## config.mk

```make
export PLATFORM = ihp-sg13g2
export DESIGN_NAME = mmio_uart_tx
export DESIGN_NICKNAME = d
export VERILOG_FILES = /design/src/rtl/mmio_uart_tx.sv
export SDC_FILE = /design/constraint.sdc
export NUM_CORES = 1
export LEC_CHECK = 0
export ABC_CLOCK_PERIOD_IN_PS = 1350
export CAP_MARGIN = 20
export CORE_UTILIZATION = 55
export CTS_BUF_LIST = sg13g2_buf_16
export DETAILED_ROUTE_END_ITERATION = 6
export DONT_BUFFER_PORTS = 1
export PLACE_DENSITY = 0.83
export RECOVER_POWER = 50
export SLEW_MARGIN = 20
export SYNTH_ARGS = -nofsm -noshare
export SYNTH_HDL_FRONTEND = slang
export SYNTH_SLANG_ARGS = --single-unit
```

## constraint.sdc

```tcl
create_clock -name clk -period 1.35 [get_ports clk]
set_input_delay 0.135 -clock clk [delete_from_list [all_inputs] [get_ports clk]]
set_output_delay 0.135 -clock clk [all_outputs]
set_load 0.05 [all_outputs]
```

## src/rtl/mmio_uart_tx.sv

```systemverilog
// Memory-mapped UART transmitter: DATA register feeds a small byte FIFO, an 8N1 serialiser drains it.
// Define UART_TX_PARITY_EN to insert an even-parity bit between the data bits and the stop bit.
module mmio_uart_tx #(
   parameter int          CLKS_PER_BIT = 868,
   parameter int          FIFO_DEPTH   = 8,
   parameter logic [31:0] BASE_ADDR    = 32'h0000_1000
) (
   input  logic        clk,
   input  logic        rst,
   input  logic [31:0] addr_i,
   input  logic [31:0] wd_i,
   input  logic        we_i,
   input  logic [4:0]  memi_i,
   output logic [31:0] rd_o,
   output logic        sel_o,
   output logic        tx_o,
   output logic        irq_o
);

   localparam int          PTR_W       = $clog2(FIFO_DEPTH);
   localparam int          CNT_W       = PTR_W + 1;
   localparam logic [31:0] STATUS_ADDR = BASE_ADDR + 32'd4;
   localparam logic [15:0] BAUD_LAST   = 16'(CLKS_PER_BIT - 1);
   localparam logic [CNT_W-1:0] DEPTH_CNT = CNT_W'(FIFO_DEPTH);

`ifdef UART_TX_PARITY_EN
   typedef enum logic [2:0] {S_IDLE, S_START, S_DATA, S_PARITY, S_STOP} state_t;
   localparam logic PARITY_FLAG = 1'b1;
`else
   typedef enum logic [1:0] {S_IDLE, S_START, S_DATA, S_STOP} state_t;
   localparam logic PARITY_FLAG = 1'b0;
`endif

   state_t           state;
   state_t           state_next;
   logic [7:0]       fifo_mem [FIFO_DEPTH];
   logic [PTR_W-1:0] wr_ptr;
   logic [PTR_W-1:0] rd_ptr;
   logic [CNT_W-1:0] count;
   logic             overflow;
   logic [7:0]       shift_byte;
   logic [15:0]      baud_cnt;
   logic [15:0]      baud_next;
   logic [2:0]       bit_cnt;
   logic [2:0]       bit_next;
   logic             tx_q;
   logic             tx_next;

   logic fifo_full;
   logic fifo_empty;
   logic push_req;
   logic clear_req;
   logic pop;
   logic push;
   logic overflow_evt;
   logic baud_done;
   logic busy;
   logic [31:0] status_word;
   logic unused_bus;

   assign fifo_full    = (count == DEPTH_CNT);
   assign fifo_empty   = (count == '0);
   assign push_req     = we_i && (addr_i == BASE_ADDR);
   assign clear_req    = we_i && (addr_i == STATUS_ADDR) && wd_i[3];
   assign pop          = (state == S_IDLE) && !fifo_empty;
   // A pop on the same edge frees a slot, so a push into a full FIFO still lands.
   assign push         = push_req && (!fifo_full || pop);
   assign overflow_evt = push_req && fifo_full && !pop;
   assign baud_done    = (baud_cnt == BAUD_LAST);
   assign busy         = (state != S_IDLE);
   assign unused_bus   = ^{memi_i, wd_i[31:8]};

   always_ff @(posedge clk or negedge rst) begin
      if (!rst) begin
         wr_ptr <= '0;
         rd_ptr <= '0;
         count  <= '0;
      end else begin
         if (push) begin
            wr_ptr <= wr_ptr + PTR_W'(1);
         end
         if (pop) begin
            rd_ptr <= rd_ptr + PTR_W'(1);
         end
         case ({push, pop})
            2'b10:   count <= count + CNT_W'(1);
            2'b01:   count <= count - CNT_W'(1);
            default: count <= count;
         endcase
      end
   end

   always_ff @(posedge clk) begin
      if (push) begin
         fifo_mem[wr_ptr] <= wd_i[7:0];
      end
   end

   // Overflow is sticky; a drop on the same edge as a clear keeps it set.
   always_ff @(posedge clk or negedge rst) begin
      if (!rst) begin
         overflow <= 1'b0;
      end else if (overflow_evt) begin
         overflow <= 1'b1;
      end else if (clear_req) begin
         overflow <= 1'b0;
      end
   end

   always_ff @(posedge clk or negedge rst) begin
      if (!rst) begin
         state    <= S_IDLE;
         baud_cnt <= '0;
         bit_cnt  <= '0;
         tx_q     <= 1'b1;
      end else begin
         state    <= state_next;
         baud_cnt <= baud_next;
         bit_cnt  <= bit_next;
         tx_q     <= tx_next;
      end
   end

   always_ff @(posedge clk) begin
      if (pop) begin
         shift_byte <= fifo_mem[rd_ptr];
      end
   end

   always_comb begin
      state_next = state;
      case (state)
         S_IDLE: begin
            if (!fifo_empty) begin
               state_next = S_START;
            end
         end
         S_START: begin
            if (baud_done) begin
               state_next = S_DATA;
            end
         end
         S_DATA: begin
            if (baud_done && (bit_cnt == 3'd7)) begin
`ifdef UART_TX_PARITY_EN
               state_next = S_PARITY;
`else
               state_next = S_STOP;
`endif
            end
         end
`ifdef UART_TX_PARITY_EN
         S_PARITY: begin
            if (baud_done) begin
               state_next = S_STOP;
            end
         end
`endif
         S_STOP: begin
            if (baud_done) begin
               state_next = S_IDLE;
            end
         end
         default: state_next = S_IDLE;
      endcase
   end

   // The line value is computed for the coming cycle and registered, so tx_o never glitches.
   always_comb begin
      baud_next = baud_cnt + 16'd1;
      bit_next  = bit_cnt;
      tx_next   = 1'b1;
      if ((state_next != state) || (state == S_IDLE) || baud_done) begin
         baud_next = '0;
      end
      if (state_next == S_DATA) begin
         if ((state == S_DATA) && baud_done) begin
            bit_next = bit_cnt + 3'd1;
         end
      end else begin
         bit_next = '0;
      end
      case (state_next)
         S_START:  tx_next = 1'b0;
         S_DATA:   tx_next = shift_byte[bit_next];
`ifdef UART_TX_PARITY_EN
         S_PARITY: tx_next = ^shift_byte;
`endif
         default:  tx_next = 1'b1;
      endcase
   end

   always_comb begin
      status_word        = '0;
      status_word[0]     = fifo_full;
      status_word[1]     = fifo_empty;
      status_word[2]     = busy;
      status_word[3]     = overflow;
      status_word[4]     = PARITY_FLAG;
      status_word[15:8]  = {{(8 - CNT_W){1'b0}}, count};
   end

   assign sel_o = (addr_i == BASE_ADDR) || (addr_i == STATUS_ADDR);
   assign rd_o  = (addr_i == STATUS_ADDR) ? status_word : 32'd0;
   assign tx_o  = tx_q;
   assign irq_o = fifo_empty && !busy;

endmodule

```

==> results of run 1 <==
-- critical path, delay by kind of cell --
kind                   cells  cell delay, ps
muxes                      1             150
buffers and inverters      1             150
and+or+nand+nor            6            1000
-- layout make-up --
class	instances	area, um2
fillers	722	5310
flip-flops and latches	105	5160
multi-input cells	297	4120
repair buffers	98	918
clock buffers	17	771
tie cells	96	697
inverters	14	78.0
clock inverters	7	38.1
-- cell families after synthesis --
family / after synthesis / share of synthesized area [%]
xor gates and xnor gates: 25 / 3.71
AOI/OAI and AO/OA: 36 / 3.50
and+or+nand+nor: 151 / 14.6
buffers and inverters: 79 / 6.38
other: 2 / 0.148
muxes: 85 / 19.0
DFF: 105 / 52.6
-- per-layer routing --
layer | track usage, % | wire length (um) | share of wire (%)
Metal4 | 0.193 | 467 | 2.7
Metal3 | 10.8 | 6210 | 36
Metal2 | 23.0 | 10500 | 61
Metal5 | 0 | 71 | 0.41
-- sequential cells by signal, indices dropped and copies added (netlist names) --
signal / flops
tx_o: 1
bit_cnt: 3
rd_ptr: 3
overflow: 1
fifo_mem: 64
baud_cnt: 16
shift_byte: 8
wr_ptr: 3
state: 2
count: 4
-- metrics by stage --
| stage | worst slack, ps | area, um2 |
|---|---|---|
| 3_3_place_gp | -93.2 | 10600 |
| 4_1_cts | -28.0 | 11500 |
| 2_1_floorplan | -341 | 10500 |
| 6_report | 5.54 | 11800 |
| 5_1_grt | -87.6 | 11800 |
| 3_5_place_dp | -127 | 10600 |
-- repair_timing --
item                       CTS  global route
setup buffers                4            22
hold endpoints to repair     0             1
setup endpoints to repair   16            70
pin swaps                    3            20
hold buffers                 0             2
gates resized for setup      6            27
-- power by group through the flow --
stage	Sequential, mW	Combinational (mW)	Clock [mW]
3_3_place_gp	4.25	0.0910	0
5_1_grt	4.21	0.112	2.86
3_5_place_dp	4.25	0.0915	0
2_1_floorplan	4.25	0.118	0
6_report	4.21	0.104	2.73
4_1_cts	4.21	0.0916	2.75
-- Yosys cell counts, drive strengths merged (2+ instances only) --
master	count	area share, %
a21oi	16	1.5
mux2	69	13
and2	19	1.8
inv	14	0.78
and4	4	0.59
mux4	16	6.2
buf	65	5.6
or4	2	0.30
nand3	13	1.2
nand4	12	1.3
nor2b	10	0.93
nor3	12	1.2
dfrbpq	105	53
nand3b	3	0.39
xor2	15	2.2
nand2b	4	0.43
nor4	12	2.0
xnor2	10	1.5
a22oi	4	0.44
nand2	25	1.9
nor2	32	2.4
or2	3	0.28
o21ai	14	1.3
-- worst paths after layout --
check                            start        endpoint
max in group asynchronous          rst       rd_ptr[0]
hold reg to reg              wr_ptr[0]       wr_ptr[0]
hold / removal                     rst        overflow
min in group clk               wd_i[0]  fifo_mem[6][0]
setup reg to reg           baud_cnt[1]    baud_cnt[14]
setup / recovery            addr_i[20]  fifo_mem[3][2]
==> impl_results.md, run 1 <==
- Internal: 6.05 mW
- Final Non-Filler Cells: 634
- Area Growth Syn to Fin: 20.4%
- Row count: 34
- CTS tree: done
- Violations in the final reports: fanout limit
- Pin count of the biggest net entering global routing: 34
- Achievable Freq: 744 MHz
- Post-DR vias/cell: 5.95
- CP Capture Type: flop
- Number of max-fanout violations in the final report: 1
- Synth Flop Type: dfrbpq_1
- DIE AREA: 28,300 um2
- Global-route wire length before repair: 26,400 um
- Reg2Reg Setup Slack: 20 ps
- Reg clk slew, reported paths: 30 ps
- Finish-stage setup viols: 0
- Final period util: 99.6%
- Initial drt markers: 231
- Post-synthesis sequential area ratio: 52.6%
- Hold WC Path Type: input pin to asynchronous set/reset pin
- Synth Warn #: 1
- Chip height: 168 um
- Total Power: 7.04 mW
- Slowest CP cell: and4_1
- CTS Buffer Depth: 2
- # DRC: 0
- Crit Path Max Fanout: 7
- Clk pwr share: 38.7%
- Crit path cell chain: nor4_2, nand4_1, nor3_2, and4_1, and2_1, nand3_1, buf_4, mux2_1
- CTS buffer count: 17
- Worst Tran Pin Value: 402 ps
- Commonest non-fill, non-tap cell in the layout: dfrbpq_1
- H-tree Lvls: 4
- Drt pass-1 iters: 4
- Starting Density: 57.2%
- Synth cell types: 33
- TNS Setup: 0 ps
- Fin nets: 701
- Switch Pwr: 990 uW
- Post-Synthesis Cells: 483
- Leakage: 417 nW
- Total Wirelength: 17,200 um
- Yosys reg bits: 105
- CP arrival: 1440 ps
- Power Density: 598 nW/um2
- Core ar.: 17,100 um2
- Worst Hold Margin: 27.7 ps
- Global route overflow: 0
- Flop pwr share: 59.8%
- Maximum VDD drop: 8.34 mV
- Critical Path RT: 1440 ps
- CTS Root Cell: buf_16
- Cell area after synthesis: 9780 um2
- Min Tclk post-route: 1340 ps
- DIE WIDTH: 168 um
- RD Place Congestion: 0.451
- Gate power share: 1.5%
- Post-route ant nets: 0
- Hold Fails Final Rpt: 0
- Status: finished, violations left
- HPWL after detailed placement: 12,200 um
- RSZ-0062 raised after global routing: yes
- Startpoint types: input pin
- Rel. slew slack: 84.0%
- Clock Skew: 4.45 ps
- Mean Syn Cell Area: 20.3 um2
- Final Max Tran Viols: 0
- Share of layout cells above drive strength 1: 12.3%
- Initial antenna violation count: 0
- Reg2Reg Depth: 8
- Number of port buffers: 0
- Vias in the first global route: 3,848
- Cell Count Post-Placement: 583
- # IOs: 107
- Critical path's largest stage delay: 210 ps
- Commonest non-fill, non-tap cells in the layout: 98 x dfrbpq_1, 76 x buf_1, 72 x tiehi
- Clock sink count: 105
- CP Class: input pin to flop
- Final Util: 68.9%
- Wire length per cell: 27.1 um
- Worst skew pair latency: 210 ps
- Tapcells: 0
- Max Cap Viol: 0
- Vias: 3,770
- Switching fraction of total power: 14.1%
- GRT Total Usage: 8.14%
- # diodes: 0
Note: power is estimated with default switching activity, not from simulation.
==> run 2, diff against run 1 <==
--- a/config.mk
+++ b/config.mk
@@ -11,9 +11,9 @@
 export CTS_BUF_LIST = sg13g2_buf_16
 export DETAILED_ROUTE_END_ITERATION = 6
 export DONT_BUFFER_PORTS = 1
-export PLACE_DENSITY = 0.83
+export PLACE_DENSITY = 0.76
 export RECOVER_POWER = 50
-export SLEW_MARGIN = 20
+export SLEW_MARGIN = 25
 export SYNTH_ARGS = -nofsm -noshare
 export SYNTH_HDL_FRONTEND = slang
 export SYNTH_SLANG_ARGS = --single-unit
==> run 2 against run 1 <==
Effect of this change:
- the flow finishes with violations (fanout limit, setup timing)
- register-to-register slack got worse by 40 ps
- critical path type is now flop to flop
- clock power barely moved
- sequential share of layout area rose by 0.66 points
- clock skew fell by 1.3 ps
- setup slack got worse by 27 ps
- critical path depth rose by 6
- count of clock-buffer cells in the layout did not move
- critical endpoint is now overflow
- hold slack got worse by 7.8 ps
- fmax fell by 2.0%
- wire length fell by 4.7%
- first-iteration DRC count fell by 30%
==> impl_results.md, run 2 (same netlist as run 1, synthesis figures left out) <==
- Vias in the first global route: 3,799 (-1.3%)
- Hold WC Path Type: input pin to asynchronous set/reset pin
- Worst Tran Pin Value: 289 ps (-114 ps)
- Power Density: 607 nW/um2 (+1.6%)
- Total Wirelength: 16,400 um (-4.7%)
- Chip height: 168 um (unchanged)
- Fin nets: 688 (-1.9%)
- Number of max-fanout violations in the final report: 1 (unchanged)
- CTS tree: done
- # DRC: 0 (unchanged)
- # diodes: 0 (unchanged)
- H-tree Lvls: 4 (unchanged)
- Row count: 34 (unchanged)
- Initial drt markers: 161 (-30%)
- Metal3 GRT Util: 10.6% (-0.26 points)
- Share of layout cells above drive strength 1: 11.6% (-0.71 points)
- Reg2Reg Depth: 14 (+6)
- Number of port buffers: 0 (unchanged)
- Reg clk slew, reported paths: 30 ps (about the same)
- Maximum VDD drop: 9.49 mV (+14%)
- CP Class: flop to flop
- GRT Total Usage: 7.86% (-0.28 points)
- Final period util: 102% (+2.0 points)
- Tapcells: 0 (unchanged)
- RSZ-0062 raised after global routing: yes
- Vias: 3,656 (-3.0%)
- RD Place Congestion: 0.457 (+1.3%)
- CP Capture Type: flop
- Initial antenna violation count: 0 (unchanged)
- Post-route ant nets: 0 (unchanged)
- Clock Skew: 3.15 ps (-1.30 ps)
- Top Usage Layer GRT: Metal2
- Routing usage on Metal2: 22.2% (-0.74 points)
- Wire length per cell: 26.4 um (-2.7%)
- Clock sink count: 105 (unchanged)
- CTS Root Cell: buf_16
- Wire length on Metal4: 395 um (-15%)
- Rel. slew slack: 88.5% (+4.5 points)
- Violations in the final reports: fanout limit, setup timing
- Total Power: 7.04 mW (-0.11%)
- Worst Hold Margin: 19.9 ps (-7.79 ps)
- Largest Register: fifo_mem
- DIE AREA: 28,300 um2 (unchanged)
- Slowest CP cell: dfrbpq_1
- Final Max Tran Viols: 0 (unchanged)
- Core ar.: 17,100 um2 (unchanged)
- Commonest non-fill, non-tap cells in the layout: 102 x dfrbpq_1, 72 x tiehi, 69 x mux2_1
- HPWL after detailed placement: 12,000 um (-1.4%)
- # IOs: 107 (unchanged)
- Global-route wire length before repair: 25,300 um (-4.0%)
- Critical path's largest stage delay: 180 ps (-30 ps)
- Cell family with most CP delay: buffers and inverters
- Max reg flops: 64 (unchanged)
- Crit path cell chain: nor3_2, nand3_1, buf_1, buf_1, buf_1, buf_1, buf_1, buf_1, buf_1, buf_1, buf_1, nor2_1, o21ai_1, nand2_1
- CP arrival: 1470 ps (+30 ps)
- Starting Density: 57.2% (unchanged)
- Worst skew pair latency: 210 ps (about the same)
- Hold Fails Final Rpt: 0 (unchanged)
- Top Registers: fifo_mem: 64 flops, baud_cnt: 16 flops, shift_byte: 8 flops
- Reg2reg start: count[2]
- Global route overflow: 0 (unchanged)
- CTS buffer count: 17 (unchanged)
- Commonest non-fill, non-tap cell in the layout: dfrbpq_1
- Max Cap Viol: 0 (unchanged)
- Area Growth Syn to Fin: 18.4%
- Reg2reg end: overflow
- GR Layer Usage Metal4: 0% (-0.19 points)
- Metal2 Wirelength: 9850 um (-5.8%)
- Pin count of the biggest net entering global routing: 34 (unchanged)
- Finish-stage setup viols: 7 (+7)
- Post-DR vias/cell: 5.89 (-0.99%)
- Crit Path Max Fanout: 2 (-5)
- Reg2Reg Setup Slack: -20 ps (-40 ps)
- Status: finished, violations left
- DR WL Metal3: 6160 um (-0.95%)
- Startpoint types: flop
- Min Tclk post-route: 1370 ps (+27.4 ps)
- Top cell by count, worst path: buf_1
- Leakage: 415 nW (-0.31%)
- Achievable Freq: 729 MHz (-2.0%)
- Critical Path RT: 1450 ps (about the same)
- Cts hold-fix bufs: 0 (unchanged)
- DIE WIDTH: 168 um (unchanged)
- CP bufs+invs: 9 (+8)
- CTS Buffer Depth: 2 (unchanged)
- Setup ws final: -21.9 ps (-27.4 ps)
- Drt pass-1 iters: 5 (+1)
==> run 2: changes by cell type in the layout (fill, tap and decap cells not counted), sizes merged <==
cell         before  now
buf             113  102
dlygate4sd3       2    0
==> run 2: how the worst max path moves through the flow <==
stage                     end  cells past startpoint  startpoint  slack, ps
2_1_floorplan  fifo_mem[3][0]                     10  addr_i[20]       -340
3_3_place_gp   fifo_mem[7][3]                      8  addr_i[20]       -140
3_5_place_dp   fifo_mem[7][3]                      8  addr_i[20]       -180
4_1_cts        fifo_mem[7][0]                      7    state[1]          2
5_1_grt              overflow                     14    count[2]       -100
6_report             overflow                     14    count[2]        -20
==> run 2: timing repair <==
| item | in CTS | in global routing |
|---|---|---|
| resized for setup | 4 | 16 |
| setup buffers | 0 | 15 |
| pin swaps | 0 | 7 |
| setup endpoints to repair | 10 | 77 |
==> run 2: through the flow <==
stage               cells  TNS [ps]  util, %  worst slack, ps  cell area, um2
floorplan             577    -20410        -             -341           10500
global placement      582     -5870     62.0             -140           10600
detailed placement    582     -9210     62.0             -178           10600
CTS                   606         0     66.9             2.00           11400
global route          621     -1850     67.8             -104           11600
finish                621     -41.1     67.8            -21.9           11600
==> run 2: routing by layer <==
layer   vias to the layer above  share of wire [%]
Metal5                        -                  0
Metal1                     1933                  -
Metal2                     1650                 60
Metal3                       73                 38
Metal4                        0                2.4
==> run 2: final cells by class <==
cell class / instances / area, um2
sequential: 105 / 5150
tie: 96 / 697
timing repair buffer: 85 / 769
inverter: 14 / 76.2
fill: 784 / 5500
clock inverter: 7 / 38.1
multi-input combinational: 297 / 4080
clock buffer: 17 / 771
==> run 2: where the power goes <==
part	switching, mW	internal [mW]
Combinational	0.0952	0.00435
Sequential	0.00220	4.21
Clock	0.889	1.83
Total	0.987	6.05
